[src/rtl/lifo_param.sv]
// Parametrised LIFO stack with simultaneous push/pop, occupancy count,
// registered pop data with a valid strobe and sticky overflow/underflow flags.
module lifo_param #(
    parameter int WIDTH    = 4,
    parameter int DEPTH    = 8,
    parameter int AF_LEVEL = DEPTH - 1,
    parameter int CW       = $clog2(DEPTH + 1)
) (
    input  logic             clk,
    input  logic             Rst,
    input  logic             EN,
    input  logic             push,
    input  logic             pop,
    input  logic             ERR_CLR,
    input  logic [WIDTH-1:0] dataIn,
    output logic [WIDTH-1:0] dataOut,
    output logic             DOUT_VALID,
    output logic [CW-1:0]    count,
    output logic             EMPTY,
    output logic             FULL,
    output logic             ALMOST_FULL,
    output logic             OVF,
    output logic             UNF
);

    localparam int AW = (DEPTH > 1) ? $clog2(DEPTH) : 1;
    localparam logic [CW-1:0] DEPTH_CNT = CW'(DEPTH);
    localparam logic [CW-1:0] AF_CNT    = CW'(AF_LEVEL);

    generate
        if (DEPTH < 2) begin : g_bad_depth
            $error("lifo_param: DEPTH must be at least 2");
        end
        if (AF_LEVEL < 1 || AF_LEVEL > DEPTH) begin : g_bad_af
            $error("lifo_param: AF_LEVEL must lie in 1..DEPTH");
        end
    endgenerate

    logic [WIDTH-1:0] mem [DEPTH];

    logic [CW-1:0]    count_reg, count_next;
    logic [WIDTH-1:0] dout_reg;
    logic             dv_reg, dv_next;
    logic             ovf_reg, ovf_next;
    logic             unf_reg, unf_next;
    logic             mem_we;
    logic [AW-1:0]    mem_waddr;
    logic             rd_en;
    logic             bypass;
    logic             empty_w, full_w;
    logic [AW-1:0]    wr_addr, top_addr;

    assign empty_w  = (count_reg == '0);
    assign full_w   = (count_reg == DEPTH_CNT);
    assign wr_addr  = AW'(count_reg);
    assign top_addr = AW'(count_reg - 1'b1);

    always_comb begin
        count_next = count_reg;
        dv_next    = 1'b0;
        ovf_next   = ovf_reg;
        unf_next   = unf_reg;
        mem_we     = 1'b0;
        mem_waddr  = wr_addr;
        rd_en      = 1'b0;
        bypass     = 1'b0;
        if (EN) begin
            if (ERR_CLR) begin
                ovf_next = 1'b0;
                unf_next = 1'b0;
            end
            // error sets come after the clear so a same-cycle error wins
            unique case ({push, pop})
                2'b10: begin
                    if (full_w) begin
                        ovf_next = 1'b1;
                    end else begin
                        mem_we     = 1'b1;
                        count_next = count_reg + 1'b1;
                    end
                end
                2'b01: begin
                    if (empty_w) begin
                        unf_next = 1'b1;
                    end else begin
                        rd_en      = 1'b1;
                        dv_next    = 1'b1;
                        count_next = count_reg - 1'b1;
                    end
                end
                2'b11: begin
                    dv_next = 1'b1;
                    if (empty_w) begin
                        bypass = 1'b1;
                    end else begin
                        // swap the top: old value is read out, new value takes its slot
                        rd_en     = 1'b1;
                        mem_we    = 1'b1;
                        mem_waddr = top_addr;
                    end
                end
                default: ;
            endcase
        end
    end

    // storage is never reset, so it can map onto block RAM
    always_ff @(posedge clk) begin
        if (mem_we && !Rst) begin
            mem[mem_waddr] <= dataIn;
        end
    end

    always_ff @(posedge clk) begin
        if (Rst) begin
            dout_reg <= '0;
        end else if (rd_en) begin
            dout_reg <= mem[top_addr];
        end else if (bypass) begin
            dout_reg <= dataIn;
        end
    end

    always_ff @(posedge clk) begin
        if (Rst) begin
            count_reg <= '0;
            dv_reg    <= 1'b0;
            ovf_reg   <= 1'b0;
            unf_reg   <= 1'b0;
        end else begin
            count_reg <= count_next;
            dv_reg    <= dv_next;
            ovf_reg   <= ovf_next;
            unf_reg   <= unf_next;
        end
    end

    assign dataOut     = dout_reg;
    assign DOUT_VALID  = dv_reg;
    assign count       = count_reg;
    assign EMPTY       = empty_w;
    assign FULL        = full_w;
    assign ALMOST_FULL = (count_reg >= AF_CNT);
    assign OVF         = ovf_reg;
    assign UNF         = unf_reg;

endmodule

[config.mk]
export PLATFORM = ihp-sg13g2
export DESIGN_NAME = lifo_param
export DESIGN_NICKNAME = d
export VERILOG_FILES = /design/src/rtl/lifo_param.sv
export SDC_FILE = /design/constraint.sdc
export NUM_CORES = 1
export LEC_CHECK = 0
export ABC_AREA = 1
export BUFFER_PORTS_ARGS = -buffer_cell sg13g2_buf_2
export CORE_ASPECT_RATIO = 2
export CORE_MARGIN = 25
export CORE_UTILIZATION = 35
export CTS_CLUSTER_DIAMETER = 80
export DETAILED_ROUTE_END_ITERATION = 12
export SLEW_MARGIN = 10
export SYNTH_ARGS = -nofsm -noshare
export SYNTH_HDL_FRONTEND = slang
export SYNTH_SLANG_ARGS = --single-unit
export TNS_END_PERCENT = 50
[constraint.sdc]
create_clock -name clk -period 1.4 [get_ports clk]
set_clock_uncertainty 0.05 [all_clocks]
set_input_delay 0.42 -clock clk [delete_from_list [all_inputs] [get_ports clk]]
set_output_delay 0.42 -clock clk [all_outputs]
set_load 0.01 [all_outputs]
==> results of run 1 <==
-- critical path: stages (launching register included) --
cell,delay [ps]
dfrbpq_2,210
nor2_2,70
buf_1,130
nand3_1,120
inv_1,70
buf_2,90
-- worst min path at each step --
stage	startpoint	end	slack [ps]	cells after the start
after global routing	mem[3][0]	mem[3][0]	250	2
after global placement	mem[2][1]	mem[2][1]	220	2
after detailed placement	mem[6][3]	mem[6][3]	230	2
final	mem[2][2]	mem[2][2]	240	2
after CTS	mem[1][1]	mem[1][1]	240	2
after floorplan	mem[5][0]	mem[5][0]	220	2
-- area by class of cell --
class                      instances  area, µm²  share of cell area
clock buffer                       9        212              0.0388
clock inverter                     5       27.2             0.00497
inverter                          14       83.5              0.0153
multi-input combinational        236       2020               0.369
sequential                        43       2110               0.386
tie                               43        312              0.0570
timing repair buffer              74        706               0.129
-- synth_stat cells (all sizes together) --
cell type / n / area, µm²
inv: 14 / 83.5
tiehi: 1 / 7.26
nand2: 124 / 936
o21ai: 13 / 118
a21o: 7 / 88.9
xnor2: 4 / 58.1
nor2b: 3 / 27.2
dfrbpq: 43 / 2110
a21oi: 13 / 118
nor2: 15 / 131
nand3: 50 / 454
buf: 13 / 147
a22oi: 7 / 75.9
-- logic make-up after synthesis --
logic type                count (synthesis)  share of synthesized area
AOI/OAI and AO/OA                        40                     0.0921
buffers and inverters                    27                     0.0530
xor gates and xnor gates                  4                     0.0133
and+or+nand+nor                         192                      0.356
DFF                                      43                      0.484
other                                     1                    0.00167
-- power by group through the flow --
stage                     Sequential [mW]  Clock [mW]  Combinational (mW)
final                                2.01       0.798               0.433
after CTS                            2.01       0.817               0.433
after detailed placement             2.02           0               0.429
after global routing                 2.03       0.868               0.496
after global placement               2.02           0               0.422
after floorplan                      2.00           0               0.271
-- metal layers --
metal / vias to the layer above / routed length [µm] / global-route usage
Metal4: 0 / 461 / 0.00538
Metal2: 1011 / 5540 / 0.149
Metal3: 64 / 3210 / 0.0619
Metal1: 1230 / - / -
Metal5: - / 0 / 0
-- per-stage QoR --
stage               setup slack [ps]   util  std cells  cell area, µm²
finish                          77.5  0.451        424            5470
global placement               -88.3  0.430        410            5210
floorplan                       94.4      -        349            4660
detailed placement             -96.0  0.430        410            5210
global route                   -4.71  0.451        424            5470
CTS                             26.6  0.450        424            5460
-- what timing repair did --
action | CTS | global route
resized for setup | 1 | 5
gates cloned | 0 | 0
setup endpoints to repair | 1 | 31
==> reports/qor.txt, run 1 <==
fraction of layout cells with a size suffix above 1: 0.165
most common cell after layout, fill and taps aside: nand2_1
CP arrival: 850 ps
Post-DP HPWL: 7500 µm
Initial Util: 0.359
Die Wd: 129 µm
clk sinks: 43
Worst-Margin Slew: 214 ps
Inserted Diodes: 0
Final Critical Period: 1320 ps
RSZ-0062 raised after global routing: yes
Tot Pwr: 3.24 mW
first-pass GRT wire length: 14,900 µm
critical path capture point type: output port
die area: 0.0268 mm²
Initial DRT Pass Iterations: 4
Sw Share: 0.198
H-tree lvl count: 3
Core Area: 0.0121 mm²
Net Sw Power: 0.643 mW
post-CTS setup buffers: 0
Die Y: 208 µm
drc violations: 0
routed vias/inst: 5.44
Max-slew headroom: 0.914
R2R depth: 8
site row count: 41
initial antenna violation count: 0
maximum clock path buffer count: 2
logic gate share of total power: 0.134
final hold slack: 236 ps
Vias: 2,305
root buffer cell: buf_8
max reg flops: 32
Worst-Skew Late Latency: 180 ps
Final Hold Vio Count: 0
Critical Path Fanout Max: 5
synthesis-to-finish area growth: 25.8%
outcome: finished, final reports clean
setup violators final: 0
largest net degree at the start of global routing: 9
Avg WL per Cell: 21.7 µm
Cell Area, Synth: 0.00435 mm²
worst reg2reg path endpoint: mem[3][2]
CP startpoint: count[0]
GRT Total Usage: 0.0516
Yosys reg bits: 43
critical path type: register to output port
Yosys warnings: 1
max-cap violations: 0
RePlAce Congestion: 0.506
Worst-path clk slew: 30 ps
Internal: 2.60 mW
Worst setup endpoint: FULL
Initial DRC Count: 162
post-route ant nets: 0
clock power share: 0.246
input/output buffers: 23
sequential area share after synthesis: 0.484
Inserted Clock Buffers: 9
RR Startpoint: count[1]
crit start category: register
Fmax: 0.756 GHz
crit share post-route: 0.945
fin. max-slew vios: 0
Min-Delay Path Class: register to register
critical path required time: 930 ps
synthesized instance count: 307
vias in the first global route: 2,337
Sequential Power Share: 0.620
cts-stage hold buffer count: 0
max-fanout violation count: 0
Lkg Pwr: 434 nW
CTS tree: done
VDD IR-drop max: 0.00717 V
num tapcells: 0
fillers: 782
grt ovf: 0
Ports: 24
R2R Setup Slk: 130 ps
Cell Pwr Density: 592 mW/mm²
Avg Inst Size Synth: 14.2 µm²
commonest non-fill, non-tap cells in the layout: nand2_1 (113), nand3_1 (50), tiehi (43)
final setup TNS: 0 ps
Layout Nets: 431
routed wire length: 9220 µm
post-synthesis cell type count: 20
Note: power is estimated with default switching activity, not from simulation.
==> run 2: changes to the inputs <==
--- a/config.mk
+++ b/config.mk
@@ -11,6 +11,7 @@
 export CORE_MARGIN = 25
 export CORE_UTILIZATION = 35
-export CTS_CLUSTER_DIAMETER = 80
+export CTS_CLUSTER_DIAMETER = 30
 export DETAILED_ROUTE_END_ITERATION = 12
+export PLACE_DENSITY_LB_ADDON = 0.3
 export SLEW_MARGIN = 10
 export SYNTH_ARGS = -nofsm -noshare
==> constraint.sdc (replaced) <==
create_clock -name clk -period 1.4 [get_ports clk]
set_clock_uncertainty 0.05 [all_clocks]
set_input_delay 0.28 -clock clk [delete_from_list [all_inputs] [get_ports clk]]
set_output_delay 0.28 -clock clk [all_outputs]
set_load 0.01 [all_outputs]
==> reports/qor.txt, run 2 (synthesized netlist as in run 1, its figures left out) <==
outcome: finished, final reports clean
grt ovf: 0 (unchanged)
Final Hold Vio Count: 0 (unchanged)
input/output buffers: 23 (unchanged)
Post-DP HPWL: 7480 µm (-0.26%)
critical path type: register to output port
Avg WL per Cell: 21.7 µm (-0.17%)
fin util: 0.446 (-0.00539)
max-fanout violation count: 0 (unchanged)
Crit path max-delay family: simple AND/OR/NAND/NOR gates
Final Critical Period: 1300 ps (-25.5 ps)
setup violators final: 0 (unchanged)
Cell Pwr Density: 601 mW/mm² (+1.4%)
CP max-delay cell: dfrbpq_2
num tapcells: 0 (unchanged)
drc violations: 0 (unchanged)
Worst-path clk slew: 30 ps (about the same)
Worst-Skew Late Latency: 180 ps (about the same)
CTS tree: done
initial antenna violation count: 0 (unchanged)
post-route ant nets: 0 (unchanged)
Finished Layout Cells: 419 (-1.2%)
site row count: 41 (unchanged)
Cells after DPL: 400 (-2.4%)
CP cell instances: nor2_2, buf_1, nand2_1, nor2_1, buf_2
routed wire length: 9090 µm (-1.3%)
worst path buffer plus inverter count: 2 (-1)
Initial DRC Count: 173 (+6.8%)
root buffer cell: buf_8
cts-stage hold buffer count: 0 (unchanged)
maximum clock path buffer count: 2 (unchanged)
Fmax: 0.771 GHz (+2.0%)
first-pass GRT wire length: 14,000 µm (-6.2%)
critical path required time: 1070 ps (+140 ps)
die area: 0.0268 mm² (unchanged)
max incr delay on CP: 210 ps (about the same)
Ports: 24 (unchanged)
RSZ-0062 raised after global routing: no
Initial DRT Pass Iterations: 4 (unchanged)
fillers: 781 (-0.13%)
Max-slew headroom: 0.928 (+0.0137)
Worst-Margin Slew: 180 ps (-34.4 ps)
final instance area: 0.00541 mm² (-1.2%)
Die Y: 208 µm (unchanged)
crit share post-route: 0.926 (-0.0182)
Initial Util: 0.359 (unchanged)
placed instance area: 0.00511 mm² (-2.1%)
Layout Nets: 426 (-1.2%)
CP arrival: 970 ps (+120 ps)
final setup TNS: 0 ps (unchanged)
most common cell after layout, fill and taps aside: nand2_1
max reg flops: 32 (unchanged)
worst slack, placed: 21.5 ps (+117 ps)
fraction of layout cells with a size suffix above 1: 0.160 (-0.00519)
VDD IR-drop max: 0.00558 V (-22%)
Min-Delay Path Class: register to register
commonest non-fill, non-tap cells in the layout: nand2_1 (114), nand3_1 (50), tiehi (43)
routed vias/inst: 5.43 (-0.17%)
fin. max-slew vios: 0 (unchanged)
crit start category: register
GRT Total Usage: 0.0488 (-0.00276)
Inserted Diodes: 0 (unchanged)
H-tree lvl count: 3 (unchanged)
final setup margin: 103 ps (+25.5 ps)
RePlAce Congestion: 0.490 (-3.2%)
vias in the first global route: 2,216 (-5.2%)
Critical Path Fanout Max: 6 (+1)
largest net degree at the start of global routing: 9 (unchanged)
Vias: 2,274 (-1.3%)
max-cap violations: 0 (unchanged)
Core Area: 0.0121 mm² (unchanged)
Die Wd: 129 µm (unchanged)
synthesis-to-finish area growth: 24.3%
critical path capture point type: output port
Lkg Pwr: 438 nW (+0.98%)
Inserted Clock Buffers: 9 (unchanged)
clk sinks: 43 (unchanged)
-- run 2: metrics by stage --
stage	hold slack, ps	total power [mW]
final	236	3.25
after global routing	254	3.39
after CTS	240	3.26
after global placement	227	2.43
after detailed placement	230	2.44
after floorplan	216	2.28
-- run 2: report_power, final --
part | switching (mW) | internal [mW]
Combinational | 0.256 | 0.177
Sequential | 0.0683 | 1.94
Clock | 0.325 | 0.483
-- run 2: per-layer routing --
metal	GRT usage	wire, µm
Metal2	0.137	5060
Metal3	0.0620	3330
Metal4	0.00555	708
Metal5	0	0
-- run 2: cell type report --
type	instances	area (µm²)	area share
Multi-Input combinational cell	236	2010	0.372
Clock inverter	5	27.2	0.00503
Sequential cell	43	2110	0.390
Inverter	14	83.5	0.0154
Timing Repair Buffer	69	651	0.120
Tie cell	43	312	0.0577
Clock buffer	9	212	0.0393
-- run 2: worst reg2reg max path, stage by stage, from the launching register on --
cell      delay, ps
dfrbpq_2        210
nor2_2           70
buf_1           120
xnor2_1         120
nor2_1           80
nor2b_1          70
nor2_2          120
buf_2           150
nand2_2          80
nand2_1          50
nand2_1          40
-- run 2: repair_timing --
action	in CTS	in global routing
setup buffers	0	5
setup endpoints to repair	0	34
resized for setup	0	7
-- run 2: worst paths after layout --
| kind | slack (ps) | start | to | cells past startpoint |
|---|---|---|---|---|
| max | 100 | count[0] | EMPTY | 5 |
| min | 240 | mem[4][2] | mem[4][2] | 2 |
| max reg2reg | 120 | count[0] | mem[5][0] | 10 |
| min reg2reg | 240 | mem[4][2] | mem[4][2] | 2 |
